### src/rtl/branch_redirect_ctrl.sv
// Branch/jump resolution controller for the EX stage.
// Resolves BEQ/BNE/J/JR, registers the redirect target, sequences the PC
// load plus the IF/ID and ID/EX flush window, and keeps branch counters.
module branch_redirect_ctrl #(
  parameter int FLUSH_CYCLES = 2,
  parameter int CNT_WIDTH    = 16
) (
  input  logic                 clk,
  input  logic                 reset,
  input  logic                 stall,
  input  logic                 ex_valid,
  input  logic                 ex_is_branch,
  input  logic                 ex_branch_ne,
  input  logic                 ex_is_jump,
  input  logic                 ex_is_jr,
  input  logic                 ex_zero,
  input  logic [31:0]          ex_pc_plus4,
  input  logic [31:0]          ex_imm_sext,
  input  logic [25:0]          ex_jump_index,
  input  logic [31:0]          ex_rs_data,
  output logic                 pc_load,
  output logic [31:0]          pc_target,
  output logic                 flush_if_id,
  output logic                 flush_id_ex,
  output logic                 jr_misalign,
  output logic [CNT_WIDTH-1:0] taken_count,
  output logic [CNT_WIDTH-1:0] branch_count
);

  typedef enum logic [1:0] {
    IDLE     = 2'd0,
    REDIRECT = 2'd1,
    FLUSH    = 2'd2
  } state_t;

  // Remaining FLUSH cycles after the redirect cycle; unused when the window is 1.
  localparam logic [3:0] FLUSH_INIT = (FLUSH_CYCLES >= 2) ? 4'(FLUSH_CYCLES - 2) : 4'd0;

  state_t      state_reg, state_next;
  logic [3:0]  cnt_reg, cnt_next;
  logic        pc_load_reg, flush_reg, jr_misalign_reg;
  logic [31:0] pc_target_reg;
  logic [CNT_WIDTH-1:0] taken_count_reg, branch_count_reg;

  logic        accept;
  logic        sel_jr, sel_jump, sel_branch;
  logic        branch_taken, taken;
  logic [31:0] target;
  logic        misalign_next;

  // Instruction decode with jr > jump > branch priority, and target selection.
  always_comb begin
    sel_jr       = ex_is_jr;
    sel_jump     = ~ex_is_jr & ex_is_jump;
    sel_branch   = ~ex_is_jr & ~ex_is_jump & ex_is_branch;
    branch_taken = sel_branch & (ex_zero ^ ex_branch_ne);
    taken        = sel_jr | sel_jump | branch_taken;
    accept       = ex_valid & ~stall & (state_reg == IDLE);
    if (sel_jr) begin
      target = {ex_rs_data[31:2], 2'b00};
    end else if (sel_jump) begin
      target = {ex_pc_plus4[31:28], ex_jump_index, 2'b00};
    end else begin
      target = ex_pc_plus4 + (ex_imm_sext << 2);
    end
    misalign_next = accept & sel_jr & (ex_rs_data[1:0] != 2'b00);
  end

  // Next-state logic for the redirect/flush sequencer.
  always_comb begin
    state_next = state_reg;
    cnt_next   = cnt_reg;
    case (state_reg)
      IDLE: begin
        if (accept && taken) begin
          state_next = REDIRECT;
        end
      end
      REDIRECT: begin
        if (!stall) begin
          if (FLUSH_CYCLES <= 1) begin
            state_next = IDLE;
          end else begin
            state_next = FLUSH;
            cnt_next   = FLUSH_INIT;
          end
        end
      end
      FLUSH: begin
        if (!stall) begin
          if (cnt_reg == 4'd0) begin
            state_next = IDLE;
          end else begin
            cnt_next = cnt_reg - 4'd1;
          end
        end
      end
      default: begin
        state_next = IDLE;
        cnt_next   = 4'd0;
      end
    endcase
  end

  // State, registered outputs and performance counters.
  always_ff @(posedge clk) begin
    if (reset) begin
      state_reg        <= IDLE;
      cnt_reg          <= 4'd0;
      pc_load_reg      <= 1'b0;
      flush_reg        <= 1'b0;
      jr_misalign_reg  <= 1'b0;
      pc_target_reg    <= 32'd0;
      taken_count_reg  <= '0;
      branch_count_reg <= '0;
    end else begin
      state_reg       <= state_next;
      cnt_reg         <= cnt_next;
      pc_load_reg     <= (state_next == REDIRECT);
      flush_reg       <= (state_next != IDLE);
      jr_misalign_reg <= misalign_next;
      if (accept && taken) begin
        pc_target_reg <= target;
      end
      if (accept && sel_branch) begin
        branch_count_reg <= branch_count_reg + 1'b1;
      end
      if (accept && taken) begin
        taken_count_reg <= taken_count_reg + 1'b1;
      end
    end
  end

  assign pc_load      = pc_load_reg;
  assign pc_target    = pc_target_reg;
  assign flush_if_id  = flush_reg;
  assign flush_id_ex  = flush_reg;
  assign jr_misalign  = jr_misalign_reg;
  assign taken_count  = taken_count_reg;
  assign branch_count = branch_count_reg;

endmodule
### config.mk
export PLATFORM = asap7
export DESIGN_NAME = branch_redirect_ctrl
export DESIGN_NICKNAME = d
export VERILOG_FILES = /design/src/rtl/branch_redirect_ctrl.sv
export SDC_FILE = /design/constraint.sdc
export NUM_CORES = 1
export LEC_CHECK = 0
export BUFFER_PORTS_ARGS = -buffer_cell BUFx2_ASAP7_75t_R
export CELL_PAD_IN_SITES_DETAIL_PLACEMENT = 0
export CELL_PAD_IN_SITES_GLOBAL_PLACEMENT = 1
export CORE_UTILIZATION = 41
export CORNER = BC
export CTS_CLUSTER_DIAMETER = 5
export CTS_CLUSTER_SIZE = 20
export DETAILED_ROUTE_END_ITERATION = 12
export MAX_ROUTING_LAYER = M5
export PLACE_DENSITY = 0.83
export SETUP_SLACK_MARGIN = 15.0
export SLEW_MARGIN = 25
export SYNTH_ARGS = -nofsm -noshare
export SYNTH_HDL_FRONTEND = slang
export SYNTH_SLANG_ARGS = --single-unit
### constraint.sdc
# times in ps, capacitances in fF
create_clock -name clk -period 385 [get_ports clk]
set_clock_uncertainty 10 [all_clocks]
set_input_delay 19.25 -clock clk [delete_from_list [all_inputs] [get_ports clk]]
set_output_delay 19.25 -clock clk [all_outputs]
set_load 5 [all_outputs]
---- After elaboration in Yosys (flattened, before gate mapping) ----
Index checks and enable logic that the tools add are counted.
storage, ports and cells
  flip-flop bits (word level) ............. 73
  latch bits .............................. 0
  bits in writable memories ............... 0
  memory bits (read-only) ................. 0
  input bits .............................. 131
  output and inout bits ................... 68
  logic and storage cells ................. 51
  memories kept ........................... 0
cells by class
  $add $sub $neg .......................... 4
  $mul .................................... 0
  div/mod/pow operators ................... 0
  magnitude comparators ................... 0
  equal/unequal tests ..................... 6
  shift operators ......................... 0
  mux-type cells .......................... 11
  bitwise logic cells ..................... 15
  reductions and logical operators ........ 7
operator list
  kind                                              count
  two-way mux 32 bit                                2
  adder 16 x 1 -> 16 bit, second input constant     2
  adder 32 bit                                      1
  two-way mux 4 bit                                 3
  case mux 4 bit (3 select lines)                   1
  AND 1 bit                                         8
  two-way mux 2 bit                                 4
  inequality test 2 bit, second input constant      3
  case mux 2 bit (3 select lines)                   1
  == test 2 x 1 -> 1 bit, second input constant     2
  zero test 4 bit                                   1
  inverter 1 bit                                    4
  AND reduction 4 bit                               1
  nonzero test 2 bit                                2
  subtractor 4 x 1 -> 4 bit, second input constant  1
  == test 2 bit, second input constant              1
  logical AND 1 bit                                 2
  zero test 2 bit                                   1
  OR 1 bit                                          2
  bitwise XOR 1 bit                                 1

---- Logic depth before layout (Yosys ltp) ----
Gate-level depths: netlist of run 1.
  word-level depth ........................ 9
  depth in mapped cells ................... 10
  depth with buffers taken out ............ 10

---- Worst setup path before layout of run 1 ----
OpenSTA, ideal clock, no wires.
  path type ............................... flip-flop to flip-flop
  start point ............................. reg state_reg[0]
  end point ............................... reg branch_count_reg[15], in the netlist branch_count[15]
  arrival ................................. 282.2 ps
  data required time ...................... 360.0 ps
  slack ................................... 77.8 ps
  stages on the path, launching flop included .. 10
  path through ............................ DFFHQNx1 BUFx2 NAND2x1 OR5x1 OR5x1 OR5x1 OR5x1 OR3x1 XNOR2x1 AND2x2
between the ends
  word-level cells in the longest chain between the ends .. 3
RTL lines
  item                      line  text
  start: declaration        39    state_t state_reg, state_next;
  start signal: assignment  117   state_reg <= state_next;
  zero test 2 bit           58    accept = ex_valid & ~stall & (state_reg == IDLE);
  AND 1 bit                 58
  logical AND 1 bit         125   if (accept && sel_branch) begin
  end signal: assignment    126   branch_count_reg <= branch_count_reg + 1'b1;
  end: declaration          43    logic [CNT_WIDTH-1:0] taken_count_reg, branch_count_reg;
Every way passes these cells.
A chain may end at the register's enable or synchronous reset.

---- Final worst setup path of run 1 ----
Ends and elaborated chain as after synthesis.

==> impl_metrics.ini, run 1 <==
[global_route]
overflow = 0
grt_usage_pct = 12.1
grt_pass1_wl_mm = 3.21
grt_pass1_vias = 6814
grt_start_max_net_pins = 38

[logic_synthesis]
post-synth-top-area-cell = DFFHQNx1
synth.area.top_cells = DFFHQNx1 (25%), XOR2x2 (6.7%), AO221x1 (6.1%)
synth_top_cell_area_share_pct = 25.0
synth.avg_cell_area_sq_um = 0.120
ys_types = 35
syn_nets = 833
syn-cell-area_sq_um = 84.0
synth_flop_cell = DFFHQNx1
ys_warn_count = 1
async_flop_share_pct = 0
syn-instance-count = 701
ys_seq_area_share_pct = 25.0
ys_ff_latch = 72

[placement]
placed_area_sq_um = 99.5
dp_cells = 976
portBuffers = 196
post-dp-hpwl_mm = 1.66
routabilityCongestion = 0.597

[routing]
firstDrtPassIters = 4
dr.first_iter.drc_count = 178
drc = 0
m3_length_um = 967
wl_m2_um = 829
drtAntennaViolNets = 0
vias_per_cell = 6.87
highest_layer = M5
wl_m4_um = 175
wl_per_cell_um = 2.01
vias = 7115
routed_wl_mm = 2.08

[worst_setup_path]
worstPathMaxFanout = 8
r2r_setup_slack_ps = 72
path_common_cell = OR5x1
crit_path_cell_trace = NAND2x1, OR5x1, OR5x1, OR5x1, OR5x1, OR3x1, XNOR2x1, AND2x2
crit_slowest_cell = DFFHQNx1
crit_path_start_kind = flop
path_class = flop to flop
critPathMaxStageDelay_ps = 59
cp-end-kind = flop
required_ps = 416
cp.arrival_ps = 344

[timing]
maxSlewHeadroom_pct = 47.8
hold_viol = 0
max_freq_mhz = 3190
worstMarginPinSlew_ps = 167
fin_crit_sh_pct = 81.4
setup_tns_ps = 0
setup_viol = 0
rsz0062_at_grt = no
fin_hold_ws_ps = 3.71
period_needed_ps = 313
slew_viol_final = 0

[finish]
nNetsFinal = 1059
fillerInstances = 1123
fin_cells = 1036
drive_above_1_share_pct = 53.0
multi_input_area_sq_um = 56.7
stdcell_area_sq_um = 105
largest_reg_flops = 32
num_antenna_cells = 0
seq_area_sq_um = 21.0
syn2layout_area_growth_pct = 25.1

[die]
fp.coreArea_sq_um = 200
initial_core_util_pct = 42.0
die-area_sq_um = 266
num_io_pins = 199
die_x_um = 16.3
rows = 52
die_h_um = 16.3

[power_and_ir_drop]
fin_total_pwr_mw = 0.865
ir_drop_mv = 3.09
powerDensity_nw_per_um2 = 8230
leakage_nw = 69.5

[clocking]
cts_tree = done
cts.clk_slew.worst_paths_ps = 19
clock_tree.buffer_depth = 2
postCtsSetupBuffers = 0
insertion_delay_ps = 48
ctsHoldBuffers = 44
post_cts_resized = 0
h-tree-depth = 3
cts-buffers-inserted = 9
cts-root-buf = BUFx4
cts.sinks = 72

[hold_path]
min-delay-path-class = input pin to flop

[status]
status = finished clean

[flow_run]
maxCapViolCount = 0
-- stage by stage --
step,setup slack [ps],utilization (%)
after floorplan,77.8,-
after global placement,69.9,49.7
after detailed placement,68.4,49.7
after CTS,70.8,52.5
after global routing,62.7,52.5
final,71.7,52.5
-- power by group --
group	internal, mW	switching (mW)
clock	0.143	0.114
combinational	0.157	0.148
sequential	0.297	0.00508
-- path summary, 6_finish.rpt --
| check | startpoint | end | cells past startpoint |
|---|---|---|---|
| setup reg to reg | state_reg[0]$_SDFF_PP0_ | branch_count[15]$_SDFFE_PP0P_ | 8 |
| setup / recovery | state_reg[0]$_SDFF_PP0_ | branch_count[15]$_SDFFE_PP0P_ | 8 |
| hold / removal | ex_rs_data[18] | pc_target[18]$_SDFFE_PP0P_ | 5 |
| hold reg to reg | taken_count[3]$_SDFFE_PP0P_ | taken_count[4]$_SDFFE_PP0P_ | 2 |
-- Yosys cell counts (all sizes together), types with 3 or more instances --
cell type  number
INV            93
DFFHQN         72
AND2           50
AND3           46
AO21           46
OA21           38
NAND2          36
AO221          35
XOR2           35
BUF            30
MAJ            28
XNOR2          27
OA211          26
OR2            23
OR3            18
NOR2           17
AND4           14
OAI21          13
AOI21          12
OR4             9
OR5             8
AOI221          5
AO22            4
AO31            3
-- kinds of logic (layout without fill, tap and decap cells) --
logic type | Yosys count | after routing | share of synthesized area (%)
AOI/OAI and AO/OA | 190 | 190 | 26.7
buffers and inverters | 123 | 354 | 7.48
adders and majority gates | 29 | 29 | 4.62
and+or+nand+nor | 225 | 225 | 24.4
xor gates and xnor gates | 62 | 62 | 11.9
DFF | 72 | 72 | 25.0
-- layer usage --
| metal | track usage [%] | vias to the layer above |
|---|---|---|
| M3 | 18.5 | 379 |
| M2 | 21.5 | 3699 |
| M4 | 2.33 | 118 |
| M7 | - | - |
| M5 | 2.92 | 0 |
| M1 | - | 2919 |
| M6 | - | 0 |
-- placed cells by master, fill, tap and decap left out, drive strengths merged, types with 2 or more instances in the layout --
| master | count |
|---|---|
| OA21 | 38 |
| AO222 | 2 |
| INV | 96 |
| AO22 | 4 |
| OR2 | 23 |
| AND5 | 2 |
| AOI221 | 5 |
| NAND2 | 36 |
| AO31 | 3 |
| XOR2 | 35 |
| OAI21 | 13 |
| DFFHQN | 72 |
| OA22 | 2 |
| AND4 | 14 |
| MAJ | 28 |
| NOR2 | 17 |
| AO221 | 35 |
| AND3 | 46 |
| AOI21 | 12 |
| OA211 | 26 |
| AO32 | 2 |
| OR3 | 18 |
| BUF | 258 |
| XNOR2 | 27 |
| OR5 | 8 |
| AO21 | 46 |
| OR4 | 9 |
| AND2 | 50 |
-- final cells by class --
cell class | instances | share of cell area, %
Timing Repair Buffer | 245 | 17.1
Inverter | 93 | 3.87
Multi-Input combinational cell | 506 | 54.0
Sequential cell | 72 | 20.0
Tap cell | 104 | 2.89
Clock inverter | 3 | 0.291
Clock buffer | 13 | 1.93
-- worst max-delay path: cells and delay by family (launching register included) --
| kind | cells | cell delay (ps) |
|---|---|---|
| and+or+nand+nor | 7 | 227 |
| xor gates and xnor gates | 1 | 10 |
| DFF | 1 | 59 |
Power figures use the tool's default switching activity.
==> run 2, diff against run 1 <==
- clock period: 385 -> 290 ps (I/O delays scaled with it)
==> impl_metrics.ini, run 2 (synthesized netlist as in run 1, its figures left out) <==
[worst_setup_path]
r2r_end = branch_count[15]$_SDFFE_PP0P_
reg2regPathDepth = 8
r2r_setup_slack_ps = 24
worstPathMaxFanout = 5
required_ps = 326
cp.arrival_ps = 301
crit_path_start_kind = flop
path_class = flop to flop
cp-end-kind = flop
rr_startpoint = state_reg[1]$_SDFF_PP0_

[die]
num_io_pins = 199
fp.coreArea_sq_um = 200
rows = 52
die-area_sq_um = 266
die_x_um = 16.3
die_h_um = 16.3
initial_core_util_pct = 42.0

[clocking]
post_cts_resized = 0
cts_tree = done
cts.clk_slew.worst_paths_ps = 18
h-tree-depth = 3
clock_tree.buffer_depth = 2
insertion_delay_ps = 47
cts.sinks = 72
cts-buffers-inserted = 9
cts-root-buf = BUFx4

[power_and_ir_drop]
switching_share_pct = 29.9
seqPwrFrac_pct = 35.4
switchingPower_mw = 0.339
power_frac_comb_pct = 36.3
clockPowerShare_pct = 28.3
ir_drop_mv = 3.41
p_int_mw = 0.794
leakage_nw = 70.6
powerDensity_nw_per_um2 = 10700

[placement]
post-dp-hpwl_mm = 1.68
routabilityCongestion = 0.601
placed_area_sq_um = 100
portBuffers = 196

[routing]
wl_per_cell_um = 1.99
firstDrtPassIters = 4
wl_m4_um = 156
m3_length_um = 969
wl_m2_um = 860
dr.first_iter.drc_count = 184
highest_layer = M5
drtAntennaViolNets = 0
drc = 0
routed_wl_mm = 2.09
vias = 7247
vias_per_cell = 6.90

[hold_path]
hold_depth = 4
min-delay-path-class = input pin to flop
min_to = pc_target[23]$_SDFFE_PP0P_
min_from = ex_rs_data[23]

[global_route]
grt_start_max_net_pins = 37
grt_pass1_vias = 6926
grt_pass1_wl_mm = 3.26
overflow = 0
grt_usage_pct = 12.3

[finish]
drive_above_1_share_pct = 53.7
syn2layout_area_growth_pct = 26.4
num_antenna_cells = 0
nNetsFinal = 1074
fillerInstances = 1161
stdcell_area_sq_um = 106
largest_reg_flops = 32
final_cell_mix = BUFx2 (248), INVx1 (93), DFFHQNx1 (72)
final_common_cell = BUFx2
seq_area_sq_um = 21.0
multi_input_area_sq_um = 56.7

[timing]
hold_viol = 0
setup_tns_ps = 0
worstMarginPinSlew_ps = 120
max_freq_mhz = 3770
maxSlewHeadroom_pct = 62.4
fin_hold_ws_ps = 1.82
setup_viol = 0
fin_crit_sh_pct = 91.6
slew_viol_final = 0
period_needed_ps = 266
rsz0062_at_grt = no

[status]
status = finished clean

[flow_run]
maxCapViolCount = 0
-- run 2: cell count changes in the layout (fill, tap and decap cells not counted), sizes merged --
cell / delta
INV: -3
BUF: +17
-- run 2: what timing repair did --
| item | 4_1_cts | 5_1_grt |
|---|---|---|
| endpoints found under the hold margin | 23 | 0 |
| hold buffers | 51 | 0 |
| setup buffers | 0 | 0 |
| setup endpoints to repair | 0 | 0 |
-- run 2: per-layer routing --
metal | vias up | track usage (%)
M5 | 0 | 3.15
M7 | - | -
M2 | 3777 | 22.0
M3 | 401 | 18.7
M6 | 0 | -
M4 | 122 | 2.00
M1 | 2947 | -
-- run 2: worst max path at each step --
stage	startpoint	end	slack (ps)
global placement	ex_is_jr	branch_count[15]$_SDFFE_PP0P_	18
detailed placement	ex_is_jr	branch_count[13]$_SDFFE_PP0P_	17
floorplan	state_reg[0]$_SDFF_PP0_	branch_count[15]$_SDFFE_PP0P_	-4
finish	state_reg[1]$_SDFF_PP0_	branch_count[15]$_SDFFE_PP0P_	24
global route	state_reg[0]$_SDFF_PP0_	branch_count[15]$_SDFFE_PP0P_	16
CTS	state_reg[1]$_SDFF_PP0_	branch_count[15]$_SDFFE_PP0P_	24
-- run 2: critical path, cell delays in order, from the launching register on --
cell      delay, ps
DFFHQNx1         42
NAND2x1           7
OR5x1            31
OR5x1            44
OR5x1            39
OR5x1            31
OR3x1            27
XNOR2x1          16
AND2x2           15
-- run 2: power groups by stage --
| stage | Clock [mW] | Combinational (mW) | Sequential (mW) |
|---|---|---|---|
| 2_1_floorplan | 0 | 0.297 | 0.414 |
| 3_3_place_gp | 0 | 0.395 | 0.415 |
| 3_5_place_dp | 0 | 0.395 | 0.415 |
| 4_1_cts | 0.323 | 0.412 | 0.401 |
| 5_1_grt | 0.334 | 0.428 | 0.402 |
| 6_report | 0.321 | 0.411 | 0.401 |
-- run 2: cell type report --
cell class / count / share of cell area (%)
Sequential cell: 72 / 19.8
Timing Repair Buffer: 260 / 18.1
Tap cell: 104 / 2.86
Multi-Input combinational cell: 506 / 53.4
Clock buffer: 15 / 2.00
Inverter: 93 / 3.83
-- run 2: through the flow --
step           setup slack [ps]  total power [mW]  std cells  util, %
6_report                   24.4              1.13       1050     53.0
5_1_grt                    15.5              1.16       1050     53.0
4_1_cts                    24.3              1.14       1050     53.0
3_5_place_dp               17.2             0.810        984     50.1
3_3_place_gp               18.1             0.810        984     50.1
2_1_floorplan             -3.82             0.711        701        -
==> run 3, diff against run 2 <==
- clock period: 290 -> 250 ps (I/O delays scaled with it)
==> impl_metrics.ini, run 3 (synthesized netlist as in run 1, its figures left out) <==
[status]
status = finished clean

[clocking]
insertion_delay_ps = 48
cts.sinks = 72
cts-root-buf = BUFx4
cts_tree = done
cts.clk_slew.worst_paths_ps = 18
clock_tree.buffer_depth = 2
h-tree-depth = 3
cts-buffers-inserted = 9

[power_and_ir_drop]
ir_drop_mv = 3.34
powerDensity_nw_per_um2 = 11800
leakage_nw = 76.6
fin_total_pwr_mw = 1.31

[finish]
largest_reg_flops = 32
num_antenna_cells = 0
nNetsFinal = 1126
final_common_cell = BUFx2
final_cell_mix = BUFx2 (266), INVx1 (93), DFFHQNx1 (71)
syn2layout_area_growth_pct = 32.0
drive_above_1_share_pct = 56.5

[timing]
maxSlewHeadroom_pct = 69.1
max_freq_mhz = 4010
fin_crit_sh_pct = 99.7
period_needed_ps = 249
setup_tns_ps = 0
hold_viol = 0
worst_slack_ps = 0.806
worstMarginPinSlew_ps = 98.8
setup_viol = 0
rsz0062_at_grt = yes
slew_viol_final = 0

[die]
die-area_sq_um = 266
initial_core_util_pct = 42.0
die_x_um = 16.3
rows = 52
fp.coreArea_sq_um = 200
die_h_um = 16.3
num_io_pins = 199

[routing]
vias = 7394
vias_per_cell = 6.70
drc = 0
dr.first_iter.drc_count = 218
firstDrtPassIters = 4
drtAntennaViolNets = 0
routed_wl_mm = 2.16
wl_per_cell_um = 1.96

[placement]
portBuffers = 196
dp_slack_ps = -10.2
routabilityCongestion = 0.590
post-dp-hpwl_mm = 1.72

[worst_setup_path]
r2r_setup_slack_ps = 0.8
cp-end-kind = flop
cp_num_buf_inv = 0
worstPathMaxFanout = 2
required_ps = 287
path_common_cell = OR5x1
path_delay_family = simple AND/OR/NAND/NOR gates
path_class = flop to flop
cp.arrival_ps = 286
crit_path_start_kind = flop
crit_slowest_cell = DFFHQNx2
critPathMaxStageDelay_ps = 44
crit_path_cell_trace = NAND2x1, OR5x1, OR5x1, OR5x1, OR5x1, OR3x1, XNOR2x1, AND2x2

[global_route]
grt_start_max_net_pins = 44
grt_pass1_vias = 7259
overflow = 0
grt_usage_pct = 12.8
grt_pass1_wl_mm = 3.39

[hold_path]
min-delay-path-class = input pin to flop

[flow_run]
maxCapViolCount = 0
run 3: power by group:
group / leakage [nW] / internal (mW) / switching [mW]
Combinational: 63.1 / 0.261 / 0.235
Sequential: 11.8 / 0.458 / 0.00672
Clock: 1.63 / 0.170 / 0.176
Total: 76.6 / 0.889 / 0.418
run 3: path summary, 6_finish.rpt:
| check | cells after the start | endpoint | startpoint |
|---|---|---|---|
| worst min register to register | 1 | pc_target[2]$_SDFFE_PP0P_ | pc_target[2]$_SDFFE_PP0P_ |
| worst max-delay path | 8 | branch_count[15]$_SDFFE_PP0P_ | state_reg[1]$_SDFF_PP0_ |
| worst max register to register | 8 | branch_count[15]$_SDFFE_PP0P_ | state_reg[1]$_SDFF_PP0_ |
| worst min-delay path | 4 | pc_target[13]$_SDFFE_PP0P_ | ex_jump_index[11] |
run 3: layout make-up:
type,instances,area (sq um)
Sequential cell,72,21.0
Clock inverter,4,0.394
Clock buffer,12,1.59
Timing Repair Buffer,312,23.9
Multi-Input combinational cell,506,56.8
Fill cell,1126,89.3
Inverter,93,4.07
Tap cell,104,3.03
run 3: per-layer routing:
metal | share of wire, % | wire length [um] | GRT usage [%]
M5 | 5.6 | 122 | 3.71
M2 | 40 | 864 | 22.4
M6 | 0 | 0 | -
M7 | 0 | 0 | -
M4 | 7.8 | 169 | 2.24
M3 | 47 | 1010 | 19.6
run 3: worst register-to-register path, stage delays in order, from the launching register on:
cell and delay (ps):
DFFHQNx2 44, NAND2x1 7, OR5x1 28, OR5x1 37
OR5x1 31, OR5x1 33, OR3x1 27, XNOR2x1 16
AND2x2 15
run 3: through the flow:
stage	hold WS (ps)	utilization, %	std cells	area (sq um)
2_1_floorplan	9.16	-	701	84.0
3_3_place_gp	25.3	51.2	1008	102
3_5_place_dp	25.7	51.2	1008	102
4_1_cts	0.0370	54.9	1097	110
5_1_grt	0.808	55.4	1103	111
6_report	2.13	55.4	1103	111
run 3: what timing repair did:
| action | in CTS | in global routing |
|---|---|---|
| setup endpoints to repair | 8 | 16 |
| endpoints found under the hold margin | 24 | 2 |
| gates resized for setup | 2 | 9 |
| setup buffers | 5 | 4 |
| pin swaps | 14 | 13 |
| hold buffers | 68 | 2 |
